### src/rtl/atomic_alu_pkg.sv
// Shared definitions for the atomic ALU sequencer: opcodes, FSM state codes,
// and helpers that pull fields out of an encoded command word.
package atomic_alu_pkg;

  // Widest command word the field helpers accept (covers NREG up to 256).
  localparam int CMD_MAX_W = 32;

  typedef enum logic [2:0] {
    OP_0   = 3'd0,
    OP_SUB = 3'd1,
    OP_2   = 3'd2,
    OP_3   = 3'd3,
    OP_4   = 3'd4,
    OP_5   = 3'd5,
    OP_6   = 3'd6,
    OP_CAS = 3'd7
  } op_e;

  localparam logic [1:0] ST_IDLE  = 2'd0;
  localparam logic [1:0] ST_EXEC  = 2'd1;
  localparam logic [1:0] ST_WRITE = 2'd2;

  // Opcode sits directly above the three register fields.
  function automatic logic [2:0] cmd_op(input logic [CMD_MAX_W-1:0] c, input int aw);
    return c[3*aw +: 3];
  endfunction

  // Register field by slot: 2 = ra, 1 = rb, 0 = rc.
  function automatic logic [7:0] cmd_reg(input logic [CMD_MAX_W-1:0] c, input int aw,
                                         input int slot);
    return 8'((c >> (aw * slot)) & ((1 << aw) - 1));
  endfunction

endpackage

### src/rtl/atomic_regfile.sv
// NREG x DATA_W register file: two read ports, a debug read port and two
// write ports. Write port 1 carries the CAS status and wins on collision.
module atomic_regfile
  import atomic_alu_pkg::*;
#(
  parameter  int NREG   = 8,
  parameter  int DATA_W = 32,
  localparam int ADDR_W = $clog2(NREG)
) (
  input  logic              clk,
  input  logic              rst,
  input  logic [ADDR_W-1:0] rd0_addr,
  output logic [DATA_W-1:0] rd0_data,
  input  logic [ADDR_W-1:0] rd1_addr,
  output logic [DATA_W-1:0] rd1_data,
  input  logic [ADDR_W-1:0] dbg_addr,
  output logic [DATA_W-1:0] dbg_data,
  input  logic              we0,
  input  logic [ADDR_W-1:0] wa0,
  input  logic [DATA_W-1:0] wd0,
  input  logic              we1,
  input  logic [ADDR_W-1:0] wa1,
  input  logic [DATA_W-1:0] wd1
);

  logic [NREG-1:0][DATA_W-1:0] mem_q, mem_d;

  // Next contents: port 0 first, port 1 applied last so it overrides.
  always_comb begin
    mem_d = mem_q;
    if (we0) mem_d[wa0] = wd0;
    if (we1) mem_d[wa1] = wd1;
  end

  // Register storage with synchronous clear.
  always_ff @(posedge clk) begin
    if (rst) mem_q <= '0;
    else     mem_q <= mem_d;
  end

  assign rd0_data = mem_q[rd0_addr];
  assign rd1_data = mem_q[rd1_addr];
  assign dbg_data = mem_q[dbg_addr];

endmodule

### src/rtl/atomic_exec_unit.sv
// Command sequencer around an external combinational ALU. Opcode 7 runs as
// a compare-and-swap whose success lands in the top register.
//
//   state    | meaning
//   ---------+------------------------------------------------------------
//   ST_IDLE  | ready; on handshake latch command and load ALU operands
//   ST_EXEC  | capture ALU result and flags
//   ST_WRITE | write back (or CAS swap + status), pulse done
module atomic_exec_unit
  import atomic_alu_pkg::*;
#(
  parameter  int DATA_W = 32,
  parameter  int NREG   = 8,
  localparam int ADDR_W = $clog2(NREG),
  localparam int CMD_W  = 3 + 3 * ADDR_W
) (
  input  logic              clk,
  input  logic              rst,
  input  logic              cmd_valid,
  output logic              cmd_ready,
  input  logic [CMD_W-1:0]  cmd,
  output logic [2:0]        alu_op,
  output logic [DATA_W-1:0] alu_a,
  output logic [DATA_W-1:0] alu_b,
  input  logic [DATA_W-1:0] alu_y,
  input  logic              alu_o,
  input  logic              alu_c,
  input  logic              alu_z,
  input  logic              alu_n,
  output logic [3:0]        flags,
  output logic              done,
  output logic              cas_ok,
  input  logic [ADDR_W-1:0] dbg_addr,
  output logic [DATA_W-1:0] dbg_data
);

  logic [1:0]        state_q, state_d;
  logic [2:0]        op_q, op_d, alu_op_q, alu_op_d;
  logic [ADDR_W-1:0] ra_q, ra_d, rb_q, rb_d, rc_q, rc_d;
  logic [DATA_W-1:0] alu_a_q, alu_a_d, alu_b_q, alu_b_d, res_q, res_d;
  logic [3:0]        flags_q, flags_d;
  logic              cas_ok_q, cas_ok_d;

  logic [2:0]        cmd_op_w;
  logic [ADDR_W-1:0] cmd_ra_w, cmd_rb_w;
  logic [ADDR_W-1:0] cmd_rc_w;
  logic [ADDR_W-1:0] rd0_addr;
  logic [DATA_W-1:0] rd0_data, rd1_data;
  logic              is_write, is_cas, cas_hit;
  logic              we0, we1;
  logic [ADDR_W-1:0] wa0, wa1;
  logic [DATA_W-1:0] wd0, wd1;

  assign cmd_op_w = cmd_op(CMD_MAX_W'(cmd), ADDR_W);
  assign cmd_ra_w = ADDR_W'(cmd_reg(CMD_MAX_W'(cmd), ADDR_W, 2));
  assign cmd_rb_w = ADDR_W'(cmd_reg(CMD_MAX_W'(cmd), ADDR_W, 1));
  assign cmd_rc_w = ADDR_W'(cmd_reg(CMD_MAX_W'(cmd), ADDR_W, 0));

  assign is_write = (state_q == ST_WRITE);
  assign is_cas   = (op_q == OP_CAS);
  assign cas_hit  = flags_q[1];

  // Read port 0 serves ra at acceptance and the CAS swap value R[rc] in WRITE.
  assign rd0_addr = is_write ? rc_q : cmd_ra_w;

  assign we0 = is_write && (!is_cas || cas_hit);
  assign wa0 = is_cas ? ra_q : rc_q;
  assign wd0 = is_cas ? rd0_data : res_q;
  assign we1 = is_write && is_cas;
  assign wa1 = ADDR_W'(NREG - 1);
  assign wd1 = {{(DATA_W - 1){1'b0}}, cas_hit};

  atomic_regfile #(
    .NREG   (NREG),
    .DATA_W (DATA_W)
  ) u_regfile (
    .clk      (clk),
    .rst      (rst),
    .rd0_addr (rd0_addr),
    .rd0_data (rd0_data),
    .rd1_addr (cmd_rb_w),
    .rd1_data (rd1_data),
    .dbg_addr (dbg_addr),
    .dbg_data (dbg_data),
    .we0      (we0),
    .wa0      (wa0),
    .wd0      (wd0),
    .we1      (we1),
    .wa1      (wa1),
    .wd1      (wd1)
  );

  // Sequencer next-state and latch updates.
  always_comb begin
    state_d  = state_q;
    op_d     = op_q;
    ra_d     = ra_q;
    rb_d     = rb_q;
    rc_d     = rc_q;
    alu_op_d = alu_op_q;
    alu_a_d  = alu_a_q;
    alu_b_d  = alu_b_q;
    res_d    = res_q;
    flags_d  = flags_q;
    cas_ok_d = cas_ok_q;
    case (state_q)
      ST_IDLE: begin
        if (cmd_valid) begin
          op_d     = cmd_op_w;
          ra_d     = cmd_ra_w;
          rb_d     = cmd_rb_w;
          rc_d     = cmd_rc_w;
          alu_a_d  = rd0_data;
          alu_b_d  = rd1_data;
          // CAS compares by subtracting; Z then means R[ra] == R[rb].
          alu_op_d = (cmd_op_w == OP_CAS) ? OP_SUB : cmd_op_w;
          state_d  = ST_EXEC;
        end
      end
      ST_EXEC: begin
        res_d   = alu_y;
        flags_d = {alu_o, alu_c, alu_z, alu_n};
        state_d = ST_WRITE;
      end
      ST_WRITE: begin
        cas_ok_d = is_cas && cas_hit;
        state_d  = ST_IDLE;
      end
      default: state_d = ST_IDLE;
    endcase
  end

  // State and latch registers with synchronous reset.
  always_ff @(posedge clk) begin
    if (rst) begin
      state_q  <= ST_IDLE;
      op_q     <= '0;
      ra_q     <= '0;
      rb_q     <= '0;
      rc_q     <= '0;
      alu_op_q <= '0;
      alu_a_q  <= '0;
      alu_b_q  <= '0;
      res_q    <= '0;
      flags_q  <= '0;
      cas_ok_q <= 1'b0;
    end else begin
      state_q  <= state_d;
      op_q     <= op_d;
      ra_q     <= ra_d;
      rb_q     <= rb_d;
      rc_q     <= rc_d;
      alu_op_q <= alu_op_d;
      alu_a_q  <= alu_a_d;
      alu_b_q  <= alu_b_d;
      res_q    <= res_d;
      flags_q  <= flags_d;
      cas_ok_q <= cas_ok_d;
    end
  end

  assign cmd_ready = (state_q == ST_IDLE);
  assign done      = is_write;
  assign alu_op    = alu_op_q;
  assign alu_a     = alu_a_q;
  assign alu_b     = alu_b_q;
  assign flags     = flags_q;
  assign cas_ok    = cas_ok_q;

endmodule

### config.mk
export PLATFORM = ihp-sg13g2
export DESIGN_NAME = atomic_exec_unit
export DESIGN_NICKNAME = d
export VERILOG_FILES = /design/src/rtl/atomic_alu_pkg.sv /design/src/rtl/atomic_regfile.sv /design/src/rtl/atomic_exec_unit.sv
export SDC_FILE = /design/constraint.sdc
export NUM_CORES = 1
export LEC_CHECK = 0
export BUFFER_PORTS_ARGS = -buffer_cell sg13g2_buf_2
export CAP_MARGIN = 20
export CORE_AREA = 18 18 352 355
export CTS_CLUSTER_SIZE = 5
export DETAILED_ROUTE_END_ITERATION = 6
export DIE_AREA = 0 0 370 373
export SETUP_SLACK_MARGIN = 0.02
export SYNTH_ARGS = -nofsm -noshare
export SYNTH_HDL_FRONTEND = slang
export SYNTH_SLANG_ARGS = --single-unit
### constraint.sdc
create_clock -name clk -period 2.6 [get_ports clk]
set_input_delay 0.39 -clock clk [delete_from_list [all_inputs] [get_ports clk]]
set_output_delay 0.39 -clock clk [all_outputs]
set_load 0.01 [all_outputs]
Word level (Yosys, flattened, before mapping)
Index checks and enable logic that the tools add are counted.

storage, ports and cells
  flip-flop bits (word level) = 371
  bits in latches = 0
  memory bits (writable) = 0
  ROM bits = 0
  input bits = 54
  output and inout bits = 106
  logic and storage cells = 54
  memories = 0

operators by class
  $add $sub $neg = 0
  multiply operators = 0
  divide/modulo/power cells = 0
  $lt $le $gt $ge = 5
  equal/unequal tests = 5
  shifts and indexed selects = 0
  multiplexer cells = 17
  bitwise logic cells = 0
  reduce and logical (&&, ||, !) cells = 9

operators with widths
  cell                                                                                  count
  256-bit two-way mux                                                                   2
  32-bit binary-select mux with 3-bit select                                            3
  256-bit bitwise mux                                                                   1
  32-bit two-way mux                                                                    5
  32-bit demux with 3-bit select                                                        1
  3-bit by 4-bit less-than comparator with 1-bit output (second input constant)         4
  3-bit two-way mux                                                                     3
  3-bit equality test (second input constant)                                           2
  1-bit logical AND                                                                     4
  2-bit case mux with 2 select lines                                                    1
  3-bit by 1-bit greater-or-equal comparator with 1-bit output (second input constant)  1
  2-bit by 1-bit equality test with 1-bit output (second input constant)                1
  2-bit equality test (second input constant)                                           1
  2-bit zero test                                                                       1
  2-bit two-way mux                                                                     1
  2-bit inequality test (second input constant)                                         1
  2-bit AND reduction                                                                   1
  2-bit nonzero test                                                                    1
  1-bit zero test                                                                       1
  1-bit logical OR                                                                      1

Longest topological paths before layout
Gate-level depths: netlist of run 1.

  depth after elaboration = 9
  depth in mapped cells = 10
  depth with buffers taken out = 6

By module
From an unflattened synthesis of run 1, not the netlist that was laid out.

second synthesis, totals
  cell total of the unflattened synthesis = 2488
  area, all modules = 46203.7 µm²

by module, submodules not included
  module            times used  cells each  area each (µm²)  seq. area each (µm²)
  atomic_regfile    1           1938        35538.7          12541.1
  atomic_exec_unit  1           550         10665.0          5584.7

Worst setup path after synthesis of run 1
OpenSTA, ideal clock, no wires.

  path type = input-to-output
  from = input dbg_addr[0]
  to = output dbg_data[0]
  data arrival time = 1329 ps
  required time = 2210 ps
  path slack = 881 ps
  cell stages on the path = 5
  path buffers = 3
  path through = buf_1 buf_1 buf_2 mux4_1 mux2_1

between the ends
  cells in the longest elaborated chain, start to end = 2

RTL lines
  element                                     line                    text
  start: declaration                          atomic_exec_unit.sv:33  input logic [ADDR_W-1:0] dbg_addr,
  32-bit binary-select mux with 3-bit select  atomic_regfile.sv:43    assign dbg_data = mem_q[dbg_addr];
  32-bit two-way mux (not written as such)    atomic_regfile.sv:43
  end: declaration                            atomic_exec_unit.sv:34  output logic [DATA_W-1:0] dbg_data

Every way passes these cells. The select of a mux whose other input is x is not followed.

==> results of run 1 <==
==> through the flow <==
step	setup slack, ps	power (mW)	cells	cell area [sq um]	utilization (%)
CTS	209	16.8	3690	55900	50.4
global placement	381	9.20	3593	51500	46.4
detailed placement	286	9.20	3593	51500	46.4
finish	249	16.8	3690	55900	50.4
global route	94.7	17.2	3690	55900	50.4
floorplan	881	8.88	3645	52300	-
==> report_power, final <==
group,internal (mW),switching (mW)
clock network,5.40,2.27
registers,7.85,0.0489
logic,0.542,0.718
total,13.8,3.04
==> worst register-to-register path: stages, from the launching register on <==
cell and delay [ps]:
dfrbpq_1 240, nand3_1 230, buf_1 190, a21oi_2 160, nand4_1 750, buf_1 410, mux2_1 200, o21ai_1 50
==> cell usage in the layout, fill, tap and decap left out, drive strengths merged <==
cell type,instances
buf,660
nand2,647
dfrbpq,370
tiehi,370
a21oi,341
mux2,292
nand2b,262
o21ai,259
nor3,160
mux4,128
nor2,71
nand3,70
or4,32
nand4,8
inv,5
and4,4
a21o,3
nor4,3
or2,2
and2,1
nor2b,1
and3,1
==> layout make-up <==
class / instances / share of cell area, %
repair buffers: 563 / 8.19
clock buffers: 97 / 7.87
multi-input cells: 2285 / 46.6
inverters: 5 / 0.0584
flip-flops and latches: 370 / 32.4
tie cells: 370 / 4.81
==> flip-flops by register name, indices dropped and copies added (netlist names) <==
register	count
alu_a	32
alu_b	32
alu_op	3
cas_ok	1
flags	4
op_q	2
ra_q	3
rc_q	3
res_q	32
state_q	2
u_regfile.mem_q	256
==> synthesized netlist by cell type (70+ instances only) <==
library cell  instances
buf_2               102
nand2b_1            262
nand3_1              70
a21oi_1             338
mux4_1              128
buf_1               415
o21ai_1             259
buf_4                90
nand2_1             647
nor2_1               71
mux2_1              292
dfrbpq_1            370
nor3_1              160
==> logic make-up after synthesis <==
kind of cell,Yosys count,synth area share (%)
flops,370,36.5
other cells,1,0.0146
mux,420,20.5
compound gates,603,11.1
simple gates,1262,20.9
buf+inv,620,11.0
==> metal layers <==
metal   routed length, microns  track usage, %  share of wire (%)
Metal2                   59200            26.2                 47
Metal4                    5370           0.218                4.3
Metal5                     116               0              0.092
Metal3                   61100            20.5                 49
==> how the worst max path moves through the flow <==
| stage | slack [ps] | cells after the start | endpoint | startpoint |
|---|---|---|---|---|
| 6_report | 250 | 7 | u_regfile.mem_q[207] | alu_op[0] |
| 3_5_place_dp | 290 | 7 | u_regfile.mem_q[210] | alu_op[0] |
| 2_1_floorplan | 880 | 5 | dbg_data[0] | dbg_addr[0] |
| 3_3_place_gp | 380 | 7 | u_regfile.mem_q[211] | alu_op[0] |
| 4_1_cts | 210 | 7 | u_regfile.mem_q[207] | alu_op[0] |
| 5_1_grt | 90 | 7 | u_regfile.mem_q[94] | alu_op[0] |
==> run_results.csv, run 1 <==
group,metric,value,unit
global_route,grt_pass1_vias,23400,
synthesis,yosys-top-cells-area,"dfrbpq_1 37%, mux2_1 11%, mux4_1 9.8%",
cts,clk_path_buf_depth,3,
cts,cts_buffers,91,
cells_and_area,drive_above_1_share,8.62,%
synthesis,syn_avg_cell_area,15.2,sq um
min_path,min_path_cells,3,
cts,root_buffer,"buf_16",
run_status,status,"finished, violations left",
synthesis,ys_ff_latch,370,
timing,finalClockSkew,61.1,ps
drt,first_pass_iters,5,
floorplanning,die_h,373,microns
drt,drc,0,
cells_and_area,fillers,6399,
drt,num_vias,24000,
floorplanning,die_w,370,microns
critical_path,reg2reg_slack,250,ps
timing,fin_crit_sh,90.4,%
critical_path,cp-end-kind,"flip-flop",
cts,htree_levels,4,
run_status,violations,"fanout limit",
synthesis,seq_area_frac_synth,36.5,%
drt,routedWlPerCell,34.1,microns
drt,ant_nets,0,
critical_path,path_buf_inv,2,
critical_path,worstReg2RegStart,"alu_op[0]",
critical_path,critPathSlowestCell,"nand4_1",
critical_path,worst_path_most_repeated_cell,"buf_1",
cells_and_area,area_growth,12.5,%
timing,slew_headroom,63.3,%
timing,finalSetupViolCount,0,
min_path,worstHoldPathType,"input pin to flip-flop",
cells_and_area,antenna_cells,0,
critical_path,cp_top_family,"simple AND/OR/NAND/NOR gates",
synthesis,synth_top_cell_by_area,"dfrbpq_1",
cts,cts_hold_buf,0,
critical_path,worst_path_largest_cell_delay,750,ps
min_path,min_to,"res_q[11]",
global_route,grt_overflow,0,
power,vdd_ir_drop_max,0.00809,V
floorplanning,die_area,0.138,sq mm
cts,cts_setup_buffers,0,
floorplanning,core_area,0.111,sq mm
drt,via_per_inst,6.50,
synthesis,yosysUniqueCellTypes,28,
timing,slew_violations,0,
cells_and_area,nets,3740,
cts,cts.clk_slew.worst_paths,20,ps
cells_and_area,regArea,0.0181,sq mm
timing,hold_viol_final,0,
critical_path,startpoint_type,"flip-flop",
global_route,grt_pass1_wl,183000,microns
cts,cts_num_sinks,370,
min_path,worstHoldStart,"alu_y[11]",
power,power_per_cell_area,301,mW/mm^2
global_route,antenna_found_initial,0,
timing,finalSetupTns,0,ps
critical_path,criticalPathCategory,"flip-flop to flip-flop",
placement,globalplace.congestion,0.517,
drt,drt_iter0_drc,1573,
timing,rsz0062_at_grt,"false",
floorplanning,rows,88,
placement,hpwl,95800,microns
critical_path,cp.required,2810,ps
global_route,grt_max_degree,17,
power,power_leakage,3730,nW
critical_path,worstPathCellList,"nand3_1 -> buf_1 -> a21oi_2 -> nand4_1 -> buf_1 -> mux2_1 -> o21ai_1",
floorplanning,start_util,44.7,%
flow_run,max-cap-violations,0,
floorplanning,pin_count,160,
timing,worst_slew_pin_slew,920,ps
critical_path,crit_path_max_fanout,8,
timing,holdWs,228,ps
floorplanning,n_tap_cell,0,
timing,drv_fanout,1,
synthesis,ys_warn_count,1,
cts,cts_tree,"done",
critical_path,reg2reg_depth,7,
synthesis,synth.top_cell.area_share,36.5,%
critical_path,cp_data_arrival_time,2560,ps
placement,port_buffers,159,
cts,ctsResizeCount,0,
synthesis,synth_cells,3276,
timing,post-route-min-period,2350,ps
global_route,grt_usage,11.6,%
timing,fmax,425,MHz
cells_and_area,multi_input_area,0.0261,sq mm
synthesis,ys.flop_type,"dfrbpq_1",
synthesis,netlist_area,0.0497,sq mm
critical_path,r2r_end,"u_regfile.mem_q[207]",
cts,clk_latency,380,ps
drt,wirelength,126000,microns
Note: power is estimated with default switching activity, not from simulation.
==> run 2: changes to the inputs <==
--- a/config.mk
+++ b/config.mk
@@ -7,11 +7,16 @@
 export LEC_CHECK = 0
 export BUFFER_PORTS_ARGS = -buffer_cell sg13g2_buf_2
 export CAP_MARGIN = 20
+export CELL_PAD_IN_SITES_DETAIL_PLACEMENT = 1
+export CELL_PAD_IN_SITES_GLOBAL_PLACEMENT = 1
 export CORE_AREA = 18 18 352 355
 export CTS_CLUSTER_SIZE = 5
 export DETAILED_ROUTE_END_ITERATION = 6
 export DIE_AREA = 0 0 370 373
+export PLACE_DENSITY_LB_ADDON = 0.1
+export RECOVER_POWER = 25
 export SETUP_SLACK_MARGIN = 0.02
+export SKIP_CTS_REPAIR_TIMING = 1
 export SYNTH_ARGS = -nofsm -noshare
 export SYNTH_HDL_FRONTEND = slang
 export SYNTH_SLANG_ARGS = --single-unit
==> run_results.csv, run 2 (same netlist as run 1, synthesis figures left out) <==
group,metric,value,unit
run_status,status,"finished, violations left",
run_status,violations,"fanout limit",
floorplanning,pin_count,160,
floorplanning,die_area,0.138,sq mm
timing,post-route-min-period,2260,ps
drt,via_per_inst,6.66,
critical_path,crit_path_max_fanout,8,
floorplanning,start_util,44.7,%
drt,wirelength,146000,microns
drt,num_vias,24600,
placement,hpwl,111000,microns
floorplanning,core_area,0.111,sq mm
cells_and_area,largest_register,"u_regfile.mem_q",
drt,dr_wl_metal3,65900,microns
cells_and_area,drive_above_1_share,6.70,%
power,clkPwrFrac,45.5,%
cts,clk_path_buf_depth,3,
placement,placed_area,0.0516,sq mm
timing,finalClockSkew,12.2,ps
power,p_comb_share,7.8,%
critical_path,criticalPathCategory,"flip-flop to flip-flop",
timing,holdWs,224,ps
cells_and_area,layout_commonest_cell,"nand2_1",
critical_path,startpoint_type,"flip-flop",
power,power_per_cell_area,303,mW/mm^2
drt,top_layer,"Metal4",
timing,rsz0062_at_grt,"false",
drt,wl_metal4,6420,microns
critical_path,reg2reg_slack,340,ps
cts,cts_buffers,91,
floorplanning,die_w,370,microns
timing,fin_crit_sh,86.8,%
floorplanning,rows,88,
critical_path,cp.required,2800,ps
drt,first_pass_iters,5,
cts,cts_num_sinks,370,
critical_path,cp_data_arrival_time,2460,ps
cts,cts_tree,"done",
timing,drv_fanout,1,
drt,routedWlPerCell,39.4,microns
global_route,grt_usage,13.5,%
cts,cts.clk_slew.worst_paths,20,ps
cts,clk_latency,340,ps
drt,drc,0,
cts,htree_levels,4,
timing,worst_slew_pin_slew,919,ps
power,switching_share,18.5,%
power,p_int,13.8,mW
global_route,grt_pass1_vias,25100,
cells_and_area,area_growth,12.5,%
cells_and_area,nets,3751,
power,p_sw,3.13,mW
floorplanning,n_tap_cell,0,
floorplanning,die_h,373,microns
cells_and_area,final_cell_mix,"647 x nand2_1, 428 x buf_1, 370 x dfrbpq_1, 370 x tiehi, 338 x a21oi_1",
cts,root_buffer,"buf_16",
power,vdd_ir_drop_max,0.0115,V
timing,fmax,443,MHz
critical_path,cp-end-kind,"flip-flop",
timing,hold_viol_final,0,
global_route,grt_overflow,0,
global_route,grt_max_degree,17,
timing,slew_headroom,63.3,%
power,power_leakage,3400,nW
placement,port_buffers,159,
global_route,grt_pass1_wl,211000,microns
drt,drt_iter0_drc,1703,
flow_run,max-cap-violations,0,
global_route,antenna_found_initial,0,
timing,slew_violations,0,
cells_and_area,largest_register_ffs,256,
placement,globalplace.congestion,0.517,
cells_and_area,antenna_cells,0,
timing,finalSetupViolCount,0,
timing,finalSetupTns,0,ps
min_path,worstHoldPathType,"input pin to flip-flop",
drt,wl_metal2,73400,microns
cells_and_area,stdcell_area,0.0559,sq mm
power,seqPwrFrac,46.7,%
drt,ant_nets,0,
==> run 2: through the flow <==
step | power [mW] | instances | util, % | setup slack, ps
floorplan | 8.88 | 3645 | - | 881
global placement | 9.26 | 3603 | 46.5 | 209
detailed placement | 9.28 | 3603 | 46.5 | 125
CTS | 16.9 | 3700 | 50.5 | 80.6
global route | 17.3 | 3701 | 50.3 | 109
finish | 16.9 | 3701 | 50.3 | 343
==> run 2: final timing paths <==
check	depth (start not counted)	to	start
worst min-delay path	3	res_q[14]	alu_y[14]
worst min register to register	2	alu_a[24]	alu_a[24]
worst max register to register	6	u_regfile.mem_q[253]	alu_op[0]
worst max-delay path	6	u_regfile.mem_q[253]	alu_op[0]
==> run 2: routing by layer <==
metal   vias to the layer above  GRT usage [%]
Metal3                      755           21.9
Metal5                        -              0
Metal1                    11900              -
Metal2                    12000           32.6
Metal4                        0          0.830
==> run 2: power by group through the flow <==
stage	clock, mW	sequential, mW	combinational, mW
2_1_floorplan	0	7.95	0.928
3_3_place_gp	0	7.96	1.30
3_5_place_dp	0	7.96	1.32
4_1_cts	7.71	7.91	1.32
5_1_grt	7.95	7.92	1.42
6_report	7.69	7.91	1.32
==> run 2: final cells by class <==
class,instances,area [sq um]
fill,7553,55100
multi-input combinational,2285,26100
sequential,370,18100
timing repair buffer,574,4560
clock buffer,97,4400
tie,370,2690
inverter,5,27.2
==> run 2: worst max-delay path: stages, from the launching register on <==
cell,delay (ps)
dfrbpq_1,260
nand3_1,270
buf_1,200
buf_1,220
o21ai_1,730
buf_1,360
a21oi_1,80
==> run 3: changes to the inputs <==
--- a/config.mk
+++ b/config.mk
@@ -9,10 +9,10 @@
 export CAP_MARGIN = 20
 export CELL_PAD_IN_SITES_DETAIL_PLACEMENT = 1
 export CELL_PAD_IN_SITES_GLOBAL_PLACEMENT = 1
-export CORE_AREA = 18 18 352 355
+export CORE_AREA = 20 20 325 328
 export CTS_CLUSTER_SIZE = 5
 export DETAILED_ROUTE_END_ITERATION = 6
-export DIE_AREA = 0 0 370 373
+export DIE_AREA = 0 0 345 348
 export PLACE_DENSITY_LB_ADDON = 0.1
 export RECOVER_POWER = 25
 export SETUP_SLACK_MARGIN = 0.02
==> run_results.csv, run 3 (same netlist as run 1, synthesis figures left out) <==
group,metric,value,unit
critical_path,crit_path_max_fanout,8,
critical_path,cp.required,2810,ps
drt,drt_iter0_drc,1680,
cts,root_buffer,"buf_16",
timing,finalSetupTns,0,ps
run_status,status,"finished, violations left",
timing,drv_fanout,1,
floorplanning,start_util,53.9,%
cts,cts.clk_slew.worst_paths,20,ps
placement,port_buffers,159,
cells_and_area,post-route-util,60.6,%
drt,ant_nets,0,
cts,cts_buffers,91,
critical_path,cp-end-kind,"flip-flop",
drt,drc,0,
floorplanning,die_h,348,microns
cells_and_area,drive_above_1_share,6.88,%
floorplanning,pin_count,160,
floorplanning,rows,80,
power,power_leakage,2200,nW
cells_and_area,nets,3743,
global_route,grt_max_degree,17,
timing,slew_violations,0,
global_route,grt_pass1_wl,203000,microns
cells_and_area,final_cell_mix,"647 x nand2_1, 415 x buf_1, 370 x dfrbpq_1, 370 x tiehi, 338 x a21oi_1",
global_route,grt_pass1_vias,24800,
cells_and_area,fillers,6118,
drt,routedWlPerCell,37.5,microns
min_path,worstHoldPathType,"input pin to flip-flop",
power,vdd_ir_drop_max,0.00575,V
timing,finalSetupViolCount,0,
global_route,grt_usage,14.8,%
timing,rsz0062_at_grt,"false",
timing,slew_headroom,68.7,%
cells_and_area,largest_register,"u_regfile.mem_q",
placement,globalplace.congestion,0.494,
cts,cts_tree,"done",
timing,finalClockSkew,15.0,ps
power,power_per_cell_area,301,mW/mm^2
cts,clk_path_buf_depth,3,
critical_path,startpoint_type,"flip-flop",
drt,via_per_inst,6.78,
placement,dp_cells,3596,
cts,clk_latency,340,ps
drt,first_pass_iters,5,
global_route,antenna_found_initial,0,
floorplanning,die_w,345,microns
critical_path,cp_data_arrival_time,2550,ps
floorplanning,n_tap_cell,0,
floorplanning,core_area,0.0922,sq mm
global_route,grt_overflow,0,
timing,fin_crit_sh,90.3,%
placement,hpwl,106000,microns
cells_and_area,stdcell_count,3693,
cells_and_area,stdcell_area,0.0559,sq mm
placement,placed_area,0.0516,sq mm
cts,htree_levels,4,
drt,num_vias,25000,
timing,worst_slew_pin_slew,785,ps
run_status,violations,"fanout limit",
cells_and_area,layout_commonest_cell,"nand2_1",
power,power,16.8,mW
timing,post-route-min-period,2350,ps
cts,cts_num_sinks,370,
cells_and_area,largest_register_ffs,256,
cells_and_area,antenna_cells,0,
drt,wirelength,139000,microns
critical_path,criticalPathCategory,"flip-flop to flip-flop",
cells_and_area,area_growth,12.5,%
timing,hold_viol_final,0,
floorplanning,die_area,0.120,sq mm
flow_run,max-cap-violations,0,
timing,fmax,426,MHz
## run 3: cell type report
cell class | count | area (sq um) | share of cell area [%]
clock buffer | 97 | 4400 | 7.88
inverter | 5 | 32.7 | 0.0585
multi-input combinational | 2285 | 26100 | 46.7
tie | 370 | 2690 | 4.81
sequential | 370 | 18100 | 32.4
timing repair buffer | 566 | 4550 | 8.15
## run 3: power breakdown
group          switching (mW)  internal, mW
Sequential             0.0519          7.85
Clock                    2.24          5.40
Combinational           0.748         0.530
Total                    3.04          13.8
## run 3: routing by layer
metal | share of wire [%] | GRT usage (%) | wire length [microns] | up-vias
Metal5 | 0.063 | 0 | 88 | -
Metal4 | 5.9 | 0.811 | 8210 | 12
Metal3 | 41 | 21.9 | 57500 | 1015
Metal2 | 53 | 37.8 | 72800 | 12100
Metal1 | - | - | - | 11900
## run 3: worst max-delay path: stages, from the launching register on
cell and delay, ps:
dfrbpq_1 190, nand2b_1 360, a21oi_1 390, nand4_1 620, buf_4 270, buf_1 160, mux2_1 170, o21ai_1 50
## run 3: per-stage QoR
step | worst slack, ps | hold slack (ps)
finish | 252 | 226
global route | 95.5 | 175
CTS | 257 | 164
detailed placement | 301 | 282
global placement | 354 | 276
floorplan | 881 | 276
## run 3: path summary, 6_finish.rpt
path | startpoint | endpoint | slack (ps) | cells after the start
max reg2reg | state_q[0] | u_regfile.mem_q[186] | 250 | 7
max | state_q[0] | u_regfile.mem_q[186] | 250 | 7
min | cmd[1] | rc_q[1] | 230 | 3
min reg2reg | alu_a[17] | alu_a[17] | 290 | 2
